## config.mk

```make
export PLATFORM = asap7
export DESIGN_NAME = hamming_decode
export DESIGN_NICKNAME = d
export VERILOG_FILES = /design/src/rtl/ecc_pkg.sv /design/src/rtl/hamming_correct.sv /design/src/rtl/hamming_decode.sv
export SDC_FILE = /design/constraint.sdc
export NUM_CORES = 1
export LEC_CHECK = 0
export BUFFER_PORTS_ARGS = -buffer_cell BUFx2_ASAP7_75t_R
export CAP_MARGIN = 40
export CORE_ASPECT_RATIO = 1.4
export CORE_MARGIN = 1
export CORE_UTILIZATION = 50
export CORNER = TC
export CTS_CLUSTER_DIAMETER = 30
export CTS_CLUSTER_SIZE = 10
export DETAILED_ROUTE_END_ITERATION = 10
export GPL_ROUTABILITY_DRIVEN = 0
export GPL_TIMING_DRIVEN = 0
export HOLD_SLACK_MARGIN = 5.0
export PLACE_DENSITY = 0.78
export SLEW_MARGIN = 30
export SYNTH_ARGS = -nofsm -noshare
export SYNTH_HDL_FRONTEND = slang
export SYNTH_SLANG_ARGS = --single-unit
```

## constraint.sdc

```tcl
# times in ps, capacitances in fF
create_clock -name clk -period 260 [get_ports clk]
set_clock_uncertainty 5 [all_clocks]
set_input_delay 13 -clock clk [delete_from_list [all_inputs] [get_ports clk]]
set_output_delay 13 -clock clk [all_outputs]
set_load 1 [all_outputs]
```

## src/rtl/ecc_pkg.sv

```systemverilog
// Shared Hamming(21,16) constants and syndrome classification, used by the encode and decode stages.
package ecc_pkg;

  localparam int unsigned EccDataWidth = 16;
  localparam int unsigned EccEncWidth  = 21;
  localparam int unsigned EccSynWidth  = 5;
  localparam int unsigned EccLastPos   = 21;
  localparam int unsigned EccNumParity = 5;
  localparam int unsigned EccParityPos [EccNumParity] = '{1, 2, 4, 8, 16};

  typedef enum logic [1:0] {
    SynClean,
    SynCorrected,
    SynUncorrectable
  } syn_class_e;

  // Positions are 1-based codeword positions.
  function automatic logic is_parity_pos(input int unsigned pos);
    logic hit;
    hit = 1'b0;
    for (int unsigned i = 0; i < EccNumParity; i++) begin
      if (EccParityPos[i] == pos) hit = 1'b1;
    end
    return hit;
  endfunction

endpackage

```

## src/rtl/hamming_correct.sv

```systemverilog
// Combinational Hamming(21,16) syndrome generation and single-bit correction/data extraction.
// The syndrome half and the correction half take separate codewords so they can straddle a register.
module hamming_correct
  import ecc_pkg::*;
(
  input  logic [EccEncWidth-1:0]  enc,
  output logic [EccSynWidth-1:0]  syn,
  input  logic [EccEncWidth-1:0]  cw,
  input  logic [EccSynWidth-1:0]  cw_syn,
  output logic [EccDataWidth-1:0] data,
  output syn_class_e              cls
);

  localparam logic [EccSynWidth-1:0] LastPosSyn = EccSynWidth'(EccLastPos);
  localparam logic [EccSynWidth-1:0] SynOne     = EccSynWidth'(1);

  logic [EccEncWidth-1:0]          fixed;
  logic [$clog2(EccDataWidth)-1:0] dj;

  // Each set codeword bit toggles the syndrome by its own position number.
  always_comb begin
    syn = '0;
    for (int unsigned i = 0; i < EccEncWidth; i++) begin
      syn = syn ^ ({EccSynWidth{enc[EccSynWidth'(i)]}} & EccSynWidth'(i + 1));
    end
  end

  always_comb begin
    fixed = cw;
    cls   = SynClean;
    if (cw_syn != '0) begin
      if (cw_syn <= LastPosSyn) begin
        fixed[cw_syn - SynOne] = ~cw[cw_syn - SynOne];
        cls = SynCorrected;
      end else begin
        cls = SynUncorrectable;
      end
    end
  end

  always_comb begin
    data = '0;
    dj   = '0;
    for (int unsigned i = 0; i < EccEncWidth; i++) begin
      if (!is_parity_pos(i + 1)) begin
        data[dj] = fixed[EccSynWidth'(i)];
        dj++;
      end
    end
  end

endmodule

```

## src/rtl/hamming_decode.sv

```systemverilog
// Two-stage pipelined Hamming(21,16) decoder with valid/ready handshake on both sides.
// Define HAMMING_DECODE_ERR_CNT_EN to build the saturating corrected/uncorrectable counters.
module hamming_decode
  import ecc_pkg::*;
#(
  parameter int unsigned DATA_WIDTH = EccDataWidth,
  parameter int unsigned ENC_WIDTH  = EccEncWidth
) (
  input  logic                  clk,
  input  logic                  rst,
  input  logic [ENC_WIDTH-1:0]  enc_data,
  input  logic                  valid_in,
  output logic                  ready_out,
  output logic [DATA_WIDTH-1:0] data_out,
  output logic                  valid_out,
  input  logic                  ready_in,
  output logic                  err_corrected,
  output logic                  err_uncorrectable,
  input  logic                  clr_counts,
  output logic [15:0]           corr_count,
  output logic [15:0]           uncorr_count
);

  logic [EccSynWidth-1:0] syn_in, syn_q;
  logic [ENC_WIDTH-1:0]   cw_q;
  logic [DATA_WIDTH-1:0]  fix_data, data_q;
  syn_class_e             fix_cls;
  logic                   v1_q, v2_q, corr_q, uncorr_q;
  logic                   ld1, ld2;

  hamming_correct u_correct (
    .enc    (enc_data),
    .syn    (syn_in),
    .cw     (cw_q),
    .cw_syn (syn_q),
    .data   (fix_data),
    .cls    (fix_cls)
  );

  always_comb begin
    ld2 = !v2_q || ready_in;
    ld1 = !v1_q || ld2;
  end

  // Gated by rst so the upstream sees no acceptance while reset is held.
  assign ready_out = !rst && ld1;

  always_ff @(posedge clk or posedge rst) begin
    if (rst) begin
      v1_q  <= 1'b0;
      cw_q  <= '0;
      syn_q <= '0;
    end else if (ld1) begin
      v1_q <= valid_in;
      if (valid_in) begin
        cw_q  <= enc_data;
        syn_q <= syn_in;
      end
    end
  end

  always_ff @(posedge clk or posedge rst) begin
    if (rst) begin
      v2_q     <= 1'b0;
      data_q   <= '0;
      corr_q   <= 1'b0;
      uncorr_q <= 1'b0;
    end else if (ld2) begin
      v2_q <= v1_q;
      if (v1_q) begin
        data_q   <= fix_data;
        corr_q   <= (fix_cls == SynCorrected);
        uncorr_q <= (fix_cls == SynUncorrectable);
      end
    end
  end

  assign valid_out         = v2_q;
  assign data_out          = data_q;
  assign err_corrected     = corr_q;
  assign err_uncorrectable = uncorr_q;

`ifdef HAMMING_DECODE_ERR_CNT_EN
  logic [15:0] corr_cnt_q, uncorr_cnt_q;
  logic        out_xfer;

  assign out_xfer = v2_q && ready_in;

  always_ff @(posedge clk or posedge rst) begin
    if (rst) begin
      corr_cnt_q   <= '0;
      uncorr_cnt_q <= '0;
    end else if (clr_counts) begin
      corr_cnt_q   <= '0;
      uncorr_cnt_q <= '0;
    end else begin
      if (out_xfer && corr_q && (corr_cnt_q != 16'hFFFF)) begin
        corr_cnt_q <= corr_cnt_q + 16'd1;
      end
      if (out_xfer && uncorr_q && (uncorr_cnt_q != 16'hFFFF)) begin
        uncorr_cnt_q <= uncorr_cnt_q + 16'd1;
      end
    end
  end

  assign corr_count   = corr_cnt_q;
  assign uncorr_count = uncorr_cnt_q;
`else
  logic unused_clr_counts;

  assign unused_clr_counts = clr_counts;
  assign corr_count        = '0;
  assign uncorr_count      = '0;
`endif

endmodule

```

# After elaboration in Yosys (flattened, before gate mapping)
# Index checks and enable logic that the tools add are counted.
[totals]
reg_bits = 46
latchBits = 0
ramBits = 0
rom_bits = 0
out_inout_bits = 52
word_cells = 53
mem_count = 0
[op_classes]
add_sub_neg = 1
multipliers = 0
n_div = 0
magnitude_cmp = 3
eq_ne = 2
shifts = 0
muxes = 9
n_bitwise = 21
n_reduce_logical = 10
[ops]
columns = ["cell", "count"]
rows = [
  ["two-way mux 21 bit", 2],
  ["XOR 5 x 4 -> 5 bit", 8],
  ["XOR 5 bit", 6],
  ["bitwise mux 21 bit", 1],
  ["XOR 5 x 3 -> 5 bit", 4],
  ["< comparator 5 x 6 -> 1 bit (second input constant)", 1],
  ["binary-select mux 1 bit (select 5 bit)", 1],
  ["demux 1 bit (select 5 bit)", 1],
  [">= comparator 5 x 1 -> 1 bit (second input constant)", 1],
  ["<= comparator 5 bit (second input constant)", 1],
  ["nonzero test 5 bit", 1],
  ["subtractor 5 x 1 -> 5 bit (second input constant)", 1],
  ["XOR 5 x 2 -> 5 bit", 1],
  ["two-way mux 2 bit", 2],
  ["AND reduction 2 bit", 2],
  ["logical NOT 1 bit", 3],
  ["equality test 2 x 1 -> 1 bit (second input constant)", 1],
  ["equality test 2 bit (second input constant)", 1],
  ["logical AND 1 bit", 2],
  ["logical OR 1 bit", 2],
  ["two-way mux 1 bit", 2],
  ["XOR 1 x 2 -> 2 bit", 1],
  ["NOT 1 bit", 1],
]

# Longest topological paths before layout
# Gate-level depths: netlist of the first run.
[depth]
word_depth = 20
depth_mapped = 9

# Hierarchy
# Synthesis of the first run repeated with hierarchy kept, for this count alone.
[hier_totals]
hier_cells = 392
area_unflattened_um2 = 48.974
[modules_own_cells]
columns = ["module", "instances", "cells_per_inst", "area_per_inst_um2", "seq_area_each_um2"]
rows = [
  ["hamming_decode", 1, 233, 32.251, 17.438],
  ["hamming_correct", 1, 159, 16.723, 0.000],
]

# Worst setup path before layout of the first run
# No wires, ideal clock.
[synth_timing]
kind = "register to register"
start = "register syn_q[1]"
end = "register data_q[11], in the netlist data_out[11]"
t_arrival_ps = 259.5
required_ps = 232.0
setup_slack_ps = -27.5
path_stages_with_launch = 9
path_buffers = 3
period_less_slack_ps = 287.5
cell_sequence = "DFFASRHQNx1 BUFx6f BUFx3 OA211x2 AO21x1 AO221x1 AO21x1 BUFx3 AOI21x1"
[synth_via]
elab_chain_cells = 8
[synth_lines]
columns = ["item", "line", "source"]
rows = [
  ["from (decl)", "hamming_decode.sv:24", "logic [EccSynWidth-1:0] syn_in, syn_q;"],
  ["from (signal assigned)", "hamming_decode.sv:57", "syn_q <= syn_in;"],
  ["subtractor 5 x 1 -> 5 bit", "hamming_correct.sv:33", "fixed[cw_syn - SynOne] = ~cw[cw_syn - SynOne];"],
  ["< comparator 5 x 6 -> 1 bit (implied by the code) / >= comparator 5 x 1 -> 1 bit (equally long branches)", "hamming_correct.sv:33", ""],
  ["logical AND 1 bit (implied by the code)", "hamming_correct.sv:33", ""],
  ["two-way mux 1 bit (implied by the code)", "hamming_correct.sv:33", ""],
  ["demux 1 bit (select 5 bit)", "hamming_correct.sv:33", ""],
  ["bitwise mux 21 bit", "hamming_correct.sv:33", ""],
  ["two-way mux 21 bit", "hamming_correct.sv:32", "if (cw_syn <= LastPosSyn) begin"],
  ["two-way mux 21 bit *", "hamming_correct.sv:31", "if (cw_syn != '0) begin"],
  ["to (signal assigned)", "hamming_decode.sv:71", "data_q <= fix_data;"],
  ["to (decl)", "hamming_decode.sv:26", "logic [DATA_WIDTH-1:0] fix_data, data_q;"],
]
# Mark *: on every way between the ends. The rest lies on a longest branch, timed or not. The select of a mux whose other input is x is not followed.
# A chain may end at the register's enable or synchronous reset.

# Final worst setup path of the first run
[layout_timing]
start = "register syn_q[1]"
end = "register data_q[7], in the netlist data_out[7]"
# The elaborated chain is that of the path after synthesis.

==> results.txt, run 1 <==
- Setup slack at placement: -53.9 ps
* Post-synth top area share: 0.379
* Share of async-settable or async-resettable flops after synthesis: 1.00
- TritonCTS built the clock tree.
* Number of fill cells: 485
- In this run the worst path has a maximum fanout of 8.
- Yosys cell types: 28
* Final Hold Vio Count: 0
- VDD sags by at most 4.86 mV.
- For this run, the leading register cell type out of synthesis is DFFASRHQNx1.
* Critical path launch point type: register
- From synthesis to final layout, the design area changed by 33.6%.
* Violation count after the first detailed-routing iteration: 42
* Critical Path, Cell by Cell: BUFx6f, AND2x4, AO21x1, OA211x2, OR4x1, AO31x2, BUFx6f, OA21x2
- Crit path arrival time: ~360 ps
- Pin placement for this block handled 78 I/O pins.
- Derived from the worst setup path, the maximum achievable clock frequency is 3260 MHz.
- On the critical path the largest part of the delay comes from compound AO/OA/AOI/OAI gates.
- The flow ran to the end, but the final reports show violations.
- Dominant cell type by count on the critical path: BUFx6f
* Final Routed Wirelength: 966 um
* Vertical die dimension: 13.3 um
* Tightest slew margin relative to the limit: 0.801
- Pin count of the biggest net entering global routing: 21
- For this run, the number of Yosys warnings is 1.
- For the worst setup path, the data required time is 309 ps.
* Total via count in the routed design: ~3600
- Core ar.: between 80 and 90 sq um
* Share of layout cells above drive strength 1: 0.488
- Max-cap violations in this run came to 0.
- In this run the core area contains 41 standard-cell rows.
- Clock insertion delay at the later pin of the skew report: 59 ps
- Tightest Hold Check Type: in -> reg
* Biggest area consumer among synthesized cells: DFFASRHQNx1
* Number of global-route vias before repair: 3375
- The die covers 135 sq um.
- Cell type of the slowest stage on the worst timing path: DFFASRHQNx1
* Setup repair after global routing missed its margin: true
* DRC viols: 0
- The critical path contains buffers and inverters numbering 2 combined.
* Count of state elements after synthesis: 46
- Post-route cell area: between 60 and 70 sq um
* Setup TNS Final: -678 ps
- After layout, the worst setup slack is -46.7 ps.
- Setup violations remaining at the end of the flow were counted as 16.
- Commonest cells after routing, fill and taps aside: BUFx2, DFFASRHQNx1, TIEHIx1
- Synthesized area: 46.0 sq um
- Overall die width: 10.1 um
- Routed wire length per instance: roughly 1.6 um
- The worst setup path is captured at a register.
- Pwr dens: 14200 mW/mm^2
- The initial utilization of the core area, before any placement, comes to 0.516.
* Most frequent standard cell in the layout excluding fill and tap cells: BUFx2
- Clock tree root buffer cell: BUFx4
- By area the synthesized netlist is led by DFFASRHQNx1, XNOR2x2, OA21x2, BUFx2, AOI21x1.
* Post-synthesis cell count: 345
- Max Root-Sink Buffers: 2
- Buffers on Ports: 43
- Max Slew Vio Count: 0
- The H-tree was split into 2 levels.
- Final Cycle Share: 1.18
- Clock buffer count from CTS: 5
- After clock tree synthesis, the clock-pin slew on the worst setup and hold paths is between 20 and 30 ps.
- Slew of the pin with the lowest slew margin: 63.7 ps
- For this run, the detailed router's first-pass iteration total came to 4.
- Register area share after synthesis: 0.379
- Via-per-instance ratio: 5.74
* First-pass GRT wire length: about 1.6 mm
* Reported leakage power: 45.0 nW
- Net count of the finished layout: 565
- Cell count after placement: 548
- The total overflow left after global routing is 0.
* Minimum period implied by the final worst setup slack: 307 ps
- The clock net in this run drives a total of 46 sinks.
- Average cell area after synthesis: 0.133 sq um
* Failing checks: negative setup slack
- Non-filler cells in the finished layout: 621
- The number of antenna diodes in the final layout is 0.
- Delay of the slowest cell on the worst path: 83 ps
- Detailed placement finished with a half-perimeter wire length of ~750 um.
* Critical path class: reg -> reg
- In the global route stage, overall resource usage came out at 0.0908.
* Post-route ant nets: 0
- After detailed placement, the total cell area comes to around 55 sq um.
==> where the power goes <==
| group | internal, mW | switching [mW] | leakage [nW] | total [mW] |
|---|---|---|---|---|
| logic | 0.248 | 0.223 | 35.6 | 0.471 |
| registers | 0.254 | 0.0382 | 8.68 | 0.292 |
| clock network | 0.0388 | 0.0697 | 0.801 | 0.109 |
==> worst min-delay path, cell delays in order <==
cell and delay [ps]:
BUFx2 13, BUFx2 18, BUFx2 18, OAI21x1 9, BUFx2 18
==> layer usage <==
| metal | part of all wire | wire (um) | track usage | up-vias |
|---|---|---|---|---|
| M7 | 0 | 0 | 0 | - |
| M6 | 0 | 0 | 0 | 0 |
| M5 | 0.046 | 44 | 0.0323 | 0 |
| M4 | 0.071 | 69 | 0.0268 | 52 |
| M3 | 0.58 | 558 | 0.216 | 188 |
| M2 | 0.30 | 294 | 0.161 | 1905 |
| M1 | - | - | - | 1422 |
==> cells by family after synthesis <==
family          Yosys count  synth area share
simple gates             94             0.186
compound gates           87             0.201
buf+inv                  84             0.121
xor+xnor                 32             0.112
flops                    46             0.379
other cells               2           0.00190
==> flip-flops by register name (all words and copies together) (netlist names) <==
signal / flops
valid_out: 1
cw_q: 21
err_corrected: 1
v1_q: 1
syn_q: 5
data_out: 16
err_uncorrectable: 1
==> stage by stage <==
step / power [mW] / hold slack (ps) / util
3_5_place_dp: 0.730 / 22.2 / 0.622
6_report: 0.871 / 6.97 / 0.689
4_1_cts: 0.858 / 5.50 / 0.682
2_1_floorplan: 0.652 / 4.77 / -
5_1_grt: 0.901 / 5.72 / 0.689
3_3_place_gp: 0.722 / 24.8 / 0.616
==> synth_stat cells (all sizes together), types with 4 or more instances <==
cell type,count
OA211,4
OR2,4
AO21,23
INV,31
OA21,36
AOI21,18
NAND2,24
DFFASRHQN,46
AND3,19
NOR2,8
XNOR2,30
BUF,53
OR3,11
AND2,10
OR4,11
==> cell type report <==
class	count	area [sq um]	share of cell area
multi-input combinational	213	23.1	0.377
sequential	46	17.4	0.284
timing repair buffer	112	8.69	0.142
buffer	52	4.27	0.0696
tie	78	3.41	0.0556
tap	82	2.39	0.0389
inverter	31	1.39	0.0226
clock buffer	5	0.510	0.00831
clock inverter	2	0.175	0.00285
==> path summary, 6_finish.rpt <==
check                                   from                 to  slack (ps)  depth (start not counted)
min in group asynchronous                rst           syn_q[3]          19                          6
max in group asynchronous                rst            cw_q[3]         201                          6
hold / removal                      ready_in          valid_out           7                          5
setup reg to reg                    syn_q[1]        data_out[7]         -47                          8
setup / recovery                    syn_q[1]        data_out[7]         -47                          8
hold reg to reg            err_uncorrectable  err_uncorrectable          51                          1
==> timing repair <==
item | in CTS | in global routing
hold buffers | 57 | 2
endpoints found under the hold margin | 72 | 2
gates resized for setup | 7 | 5
pin swaps | 1 | 5
setup endpoints to repair | 40 | 22
gates cloned | 0 | 1
setup buffers | 4 | 3
Note: power is estimated with default switching activity, not from simulation.
==> run 2: changes to the inputs <==
--- a/config.mk
+++ b/config.mk
@@ -5,6 +5,7 @@
 export SDC_FILE = /design/constraint.sdc
 export NUM_CORES = 1
 export LEC_CHECK = 0
+export ABC_AREA = 1
 export BUFFER_PORTS_ARGS = -buffer_cell BUFx2_ASAP7_75t_R
 export CAP_MARGIN = 40
 export CORE_ASPECT_RATIO = 1.4
==> results.txt, run 2 <==
- Minimum period implied by the final worst setup slack: 303 ps (-3.41 ps)
- The worst setup path is captured at a register.
- Cell class contributing the biggest share of worst-path delay: buffers and inverters
- The startpoint identified for the worst hold timing path is enc_data[8].
- The count of buffering cells on the critical path with inverters included is 3 (+1).
- Worst-case setup margin in the final layout: -43.3 ps (+3.41 ps)
- Via-per-instance ratio: 5.53 (-3.8%)
- The number of remaining DRC errors was 0 (unchanged).
- Max Cap Viol: 0 (unchanged)
- Storage element area: 17.4 sq um (unchanged)
* Tightest slew margin relative to the limit: 0.780 (-0.0213)
* Flop-to-flop setup slack: -43 ps (+3 ps)
- The flop and latch count out of synthesis is 46 (unchanged).
- The maximum number of buffers from clock root to sink was 2 (unchanged).
- Initial core utilization: 0.508 (-0.00748)
- Required time of the worst setup path: 295 ps (-14 ps)
- Worst Hold Endpoint: cw_q[8]
- Most frequent standard cell in the layout excluding fill and tap cells: BUFx2
- The data arrival time of the worst path is 338 ps (-18 ps).
- Buffers on Ports: 44 (+2.3%)
- The tree is rooted in a BUFx4.
- The mean cell area of the mapped netlist came to 0.135 sq um (+1.4%).
* Commonest cells after routing, fill and taps aside: BUFx2, DFFASRHQNx1, TIEHIx1
- The number of instances in the synthesized netlist was 366 (+6.1%).
* Post-synth top flop: DFFASRHQNx1
* Final Routed Wirelength: 917 um (-5.1%)
* First-pass GRT wire length: 1.53 mm (-2.5%)
* Synthesized area: 49.4 sq um (+7.5%)
- The share of the clock period used by the worst path after layout was 1.17 (-0.0131).
- Yosys cell types: 27 (-3.6%)
- The number of clock buffers inserted by TritonCTS is 5 (unchanged).
- Tightest Hold Check Type: in -> reg
- The portion of the post-synthesis area used by sequential elements was 0.353 (-0.0265).
- Post-route cell area: 65.3 sq um (+6.3%)
- Most instantiated cells after synthesis: DFFASRHQNx1, INVx1, BUFx2, NOR2x1, XOR2x2
- The maximum single-stage delay on the critical path was 63 ps (-20 ps).
- Flip-flop count of the largest register, all copies and words added: 21 (unchanged)
- Synth top area cells: DFFASRHQNx1, XOR2x2, BUFx2, NOR2x1, OAI21x1
* Total via count in the routed design: 3581 (+0.39%)
- The insertion delay to the later sink of the worst-skew pair was 57 ps (-2 ps).
- Biggest area consumer among synthesized cells: DFFASRHQNx1
- H-tree levels: 2 (unchanged)
- Slew of the pin with the lowest slew margin: 70.5 ps (+6.80 ps)
- Post-route ant nets: 0 (unchanged)
- The chip width is 10.4 um (+3.0%).
* Reported leakage power: 45.0 nW (about the same)
* Number of I/O pins: 78 (unchanged)
- The largest net degree at the start of global routing was 24 (+14%).
* CTS tree: built
- HPWL after DPL: 728 um (-3.4%)
* Endpoints failing setup: 16 (unchanged)
- Non-filler cells in the finished layout: 648 (+4.3%)
* Depth of the worst hold-timing path: 4 (-1)
* Share of layout cells above drive strength 1: 0.413 (-0.0751)
- Failing checks: negative setup slack
* Net count of the finished layout: 589 (+4.2%)
- The remaining global-route overflow is 0 (unchanged).
* Run status: finished with violations
- Placement Cell Area: 59.0 sq um (+6.7%)
* Violation count after the first detailed-routing iteration: 65 (+55%)
* P&R area growth vs syn: 32.2%
- The total of fill cells in the finished design was 510 (+5.2%).
- The final max-slew violation count came to 0 (unchanged).
* Setup TNS Final: -655 ps (+23.2 ps)
- Setup repair after global routing missed its margin: true
- Total number of clock tree sinks: 46 (unchanged)
- Final Hold Vio Count: 0 (unchanged)
- Number of optimization iterations in the first detailed-route pass: 2 (-2)
- Vertical die dimension: 13.8 um (+3.1%)
* Count leader, synth: DFFASRHQNx1
* Critical path class: reg -> reg
- Number of global-route vias before repair: 3481 (+3.1%)
* Top reg by flops: cw_q
- Overall track demand over capacity in global routing: 0.0808 (-0.0100)
- Site row count: 43 (+4.9%)
- R2R Path End: data_out[8]
- Clock-pin slew on the worst setup and hold paths: 25 ps (-4 ps)
- The power per cell area came to 15400 mW/mm^2 (+8.7%).
- The placed instance count was 574 (+4.7%).
- The worst setup path is launched from a register.
* Antenna diodes: 0 (unchanged)
* Share of async-settable or async-resettable flops after synthesis: 1.00 (unchanged)
- IR Drop Worst-Case VDD: 4.67 mV (-4.0%)
* Critical Path, Cell by Cell: BUFx6f, NAND2x2, BUFx6f, NOR2x2, NOR2x1, NAND2x1, OAI21x1, OAI21x1, OAI21x1, BUFx6f, OAI21x1, NAND2x2
- Critical-path maximum fanout: 5 (-3)
* Die area: 143 sq um (+6.2%)
- The length in cells of the worst reg-to-reg path was 12 (+4).
- By instance count, the cell type seen most on the critical path is OAI21x1.
* Worst r2r src: syn_q[0]
* Achievable Freq: 3300 MHz (+1.1%)
- Post-synth top area share: 0.353 (-0.0265)
- Area of the multi-input gates: 25.7 sq um (+11%)
- Synth warnings: 1 (unchanged)
* Cell type of the slowest stage on the worst timing path: DFFASRHQNx1
* Core ar.: 97.2 sq um (+9.1%)
* Setup slack at placement: -79.9 ps (-25.9 ps)
- Routed wire length per instance: 1.42 um (-9.0%)
[run 2: layout make-up]
type / instances / area share
plain buffers: 51 / 0.0676
clock buffers: 6 / 0.0105
inverters: 47 / 0.0328
multi-input cells: 220 / 0.393
flip-flops and latches: 46 / 0.267
well taps: 86 / 0.0384
tie cells: 78 / 0.0522
repair buffers: 114 / 0.138
[run 2: per-layer routing]
| layer | global-route usage | up-vias | routed length, um |
|---|---|---|---|
| M3 | 0.191 | 173 | 525 |
| M4 | 0.0202 | 43 | 49 |
| M6 | 0 | 0 | 0 |
| M1 | - | 1453 | - |
| M7 | 0 | - | 0 |
| M2 | 0.150 | 1912 | 307 |
| M5 | 0.0265 | 0 | 35 |
[run 2: logic make-up (layout without fill, tap and decap cells)]
logic type | Yosys count | in the layout | synth area share
flip-flops | 46 | 46 | 0.353
AND/OR/NAND/NOR | 103 | 103 | 0.217
buffers and inverters | 98 | 218 | 0.129
AO/OA/AOI/OAI | 77 | 77 | 0.169
XOR/XNOR | 40 | 40 | 0.130
other | 2 | 78 | 0.00177
[run 2: worst max path at each step]
stage | slack, ps | cells after the start | endpoint | from
finish | -43 | 12 | data_out[8] | syn_q[0]
global route | -50 | 12 | data_out[13] | syn_q[0]
CTS | -42 | 10 | data_out[13] | syn_q[1]
detailed placement | -80 | 10 | data_out[4] | syn_q[1]
global placement | -75 | 10 | data_out[4] | syn_q[1]
floorplan | -52 | 10 | data_out[8] | syn_q[1]
[run 2: stage by stage]
stage	total power [mW]	hold slack [ps]	utilization
4_1_cts	0.973	5.77	0.664
2_1_floorplan	0.731	4.77	-
3_3_place_gp	0.806	23.2	0.602
6_report	1.01	7.00	0.672
3_5_place_dp	0.814	15.6	0.608
5_1_grt	1.04	5.36	0.672
[run 2: where the power goes]
part	leakage, nW	switching [mW]	internal [mW]	total, mW
sequential	7.90	0.0335	0.236	0.269
clock	0.836	0.0612	0.0479	0.109
combinational	36.3	0.340	0.289	0.629
[run 2: tightest hold or removal path, cell delays in order]
cell	delay, ps
BUFx2	15
BUFx2	19
BUFx2	18
AO21x1	20
[run 2: what timing repair did]
item | CTS | global route
setup endpoints to repair | 34 | 37
gates cloned | 1 | 0
hold buffers | 56 | 1
resized for setup | 6 | 8
pin swaps | 7 | 10
endpoints found under the hold margin | 69 | 1
setup buffers | 6 | 4
==> run 3: changes to the inputs <==
--- a/config.mk
+++ b/config.mk
@@ -10,7 +10,7 @@
 export CAP_MARGIN = 40
 export CORE_ASPECT_RATIO = 1.4
 export CORE_MARGIN = 1
-export CORE_UTILIZATION = 50
+export CORE_UTILIZATION = 30
 export CORNER = TC
 export CTS_CLUSTER_DIAMETER = 30
 export CTS_CLUSTER_SIZE = 10
@@ -18,7 +18,6 @@
 export GPL_ROUTABILITY_DRIVEN = 0
 export GPL_TIMING_DRIVEN = 0
 export HOLD_SLACK_MARGIN = 5.0
-export PLACE_DENSITY = 0.78
 export SLEW_MARGIN = 30
 export SYNTH_ARGS = -nofsm -noshare
 export SYNTH_HDL_FRONTEND = slang
==> results.txt, run 3 (same netlist as run 2, synthesis figures left out) <==
- The run finished, with violations left.
* Failing checks: negative setup slack
* Buffers on Ports: 44 (unchanged)
- The final number of setup-violating endpoints is 16 (unchanged).
* Net count of the finished layout: 587 (-0.34%)
- Final Routed Wirelength: 971 um (+5.9%)
- Die area: 221 sq um (+54%)
- The max capacitance violation total was 0 (unchanged).
- The final HPWL from detailed placement is 806 um (+11%).
* Antenna diodes: 0 (unchanged)
- Vertical die dimension: 17.2 um (+25%)
* Clock-pin slew on the worst setup and hold paths: 25 ps (about the same)
- The transition time of the tightest slew-check pin came to 71.1 ps (+0.594 ps).
- The largest net degree at the start of global routing is 23 (-4.2%).
- The worst vdd rail ir drop was 5.46 mV (+17%).
- Type of destination of the critical path: register
- Global route total overflow: 0 (unchanged)
* Number of fill cells: 829 (+63%)
* P&R area growth vs syn: 33.8%
- The maximum number of buffers from clock root to sink was 2 (unchanged).
- Final Hold Vio Count: 0 (unchanged)
- Flop-to-flop setup slack: -41 ps (+2 ps)
* Crit path arrival time: 338 ps (about the same)
- Worst-case setup margin in the final layout: -41.5 ps (+1.87 ps)
* Overall die width: 12.8 um (+24%)
* Final Cycle Share: 1.16 (-0.00721)
* Clock tree root buffer cell: BUFx4
* CTS tree: built
- The initial cell density of the core was 0.308 (-0.200).
- Critical path class: reg -> reg
* Post-route ant nets: 0 (unchanged)
- Site row count: 55 (+28%)
- Number of optimization iterations in the first detailed-route pass: 3 (+1)
- The combined global-route utilization of all metal layers was 0.0547 (-0.0261).
- The worst setup slack before clock tree synthesis is -79.8 ps (+0.109 ps).
* Critical Path, Cell by Cell: BUFx6f, NAND2x2, BUFx6f, BUFx6f, OAI22x1, OAI21x1, AOI21x1, OAI21x1, BUFx3, OAI21x1, NAND2x2
- The tightest min-delay check is of the in -> async type.
- The detail-routed net length per standard cell came to 1.44 um (+2.1%).
- Commonest cells after routing, fill and taps aside: BUFx2, DFFASRHQNx1, TIEHIx1
* Total number of clock tree sinks: 46 (unchanged)
* Setup repair after global routing missed its margin: true
- The count of buffering cells on the critical path with inverters included was 4 (+1).
* Flip-flop count of the largest register, all copies and words added: 21 (unchanged)
* Cell type of the slowest stage on the worst timing path: DFFASRHQNx1
- Number of global-route vias before repair: 3442 (-1.1%)
* Most frequent standard cell in the layout excluding fill and tap cells: BUFx2
- The power per cell area was 15300 mW/mm^2 (-1.1%).
- The first-pass GRT wire length is 1.59 mm (+3.5%).
- Clock buffer count from CTS: 5 (unchanged)
- Max Slew Vio Count: 0 (unchanged)
* Via-per-instance ratio: 5.14 (-7.0%)
- Post-Route Hold Slack: 6.61 ps (-0.382 ps)
- Top reg by flops: cw_q
* Core ar.: 160 sq um (+65%)
- The number of DRC violations after detailed-routing iteration 0 came to 53 (-18%).
- Placement Cell Area: 59.7 sq um (+1.2%)
- Critical-path maximum fanout: 5 (unchanged)
* Tightest slew margin relative to the limit: 0.778 (-0.00186)
- The worst setup path is launched from a register.
* Cell class contributing the biggest share of worst-path delay: buffers and inverters
* Delay of the slowest cell on the worst path: 63 ps (about the same)
* Clock insertion delay at the later pin of the skew report: 57 ps (about the same)
* DRC viols: 0 (unchanged)
- The ratio of cells with drive above 1 in the final layout was 0.415 (+0.00178).
* Minimum period implied by the final worst setup slack: 301 ps (-1.87 ps)
- Achievable Freq: 3320 MHz (+0.62%)
* Reported leakage power: 45.1 nW (+0.23%)
- The I/O pin count is 78 (unchanged).
- Required time of the worst setup path: 296 ps (about the same)
* Post-route cell area: 66.1 sq um (+1.3%)
- H-tree levels: 2 (unchanged)
* Total via count in the routed design: 3453 (-3.6%)
run 3: path summary, 6_finish.rpt:
| check | from | end | depth (start not counted) |
|---|---|---|---|
| max | syn_q[1] | data_out[3] | 11 |
| min | rst | v1_q | 5 |
| max reg2reg | syn_q[1] | data_out[3] | 11 |
| min reg2reg | err_corrected | err_corrected | 1 |
| max in group asynchronous | rst | data_out[14] | 5 |
| min in group clk | enc_data[4] | cw_q[4] | 4 |
run 3: layout make-up:
class | instances | area, sq um | share of cell area
multi-input cells | 220 | 25.7 | 0.389
flip-flops and latches | 46 | 17.4 | 0.264
repair buffers | 112 | 8.76 | 0.133
plain buffers | 51 | 4.46 | 0.0675
tie cells | 78 | 3.41 | 0.0516
well taps | 110 | 3.21 | 0.0485
inverters | 47 | 2.14 | 0.0324
clock buffers | 8 | 0.962 | 0.0146
run 3: worst reg2reg max path: cells and delay by family (launching register included):
kind | cells | stage delay, ps
AO/OA/AOI/OAI | 5 | 84
buffers and inverters | 4 | 98
flip-flops | 1 | 63
AND/OR/NAND/NOR | 2 | 36
run 3: stage by stage:
stage	TNS (ps)	power (mW)	instances	util
6_report	-615	1.01	672	0.412
5_1_grt	-806	1.05	672	0.412
4_1_cts	-597	1.01	671	0.411
3_5_place_dp	-1089	0.819	598	0.373
3_3_place_gp	-1042	0.811	596	0.369
2_1_floorplan	-653	0.731	442	-
run 3: power breakdown:
group / switching [mW] / internal (mW) / total, mW
Combinational: 0.335 / 0.273 / 0.607
Sequential: 0.0342 / 0.236 / 0.270
Clock: 0.0644 / 0.0675 / 0.132
Total: 0.433 / 0.576 / 1.01
run 3: repair_timing:
item,CTS,global route
setup buffers,6,0
hold endpoints to repair,69,1
hold buffers,58,1
gates cloned,1,0
gates resized for setup,11,5
endpoints found under the setup margin,40,40
pin swaps,5,7
run 3: metal layers:
| layer | vias up | wire (um) | global-route usage |
|---|---|---|---|
| M1 | 1451 | - | - |
| M6 | 0 | 0 | 0 |
| M2 | 1803 | 329 | 0.106 |
| M5 | 0 | 30 | 0.0157 |
| M7 | - | 0 | 0 |
| M4 | 41 | 73 | 0.0174 |
| M3 | 158 | 537 | 0.124 |
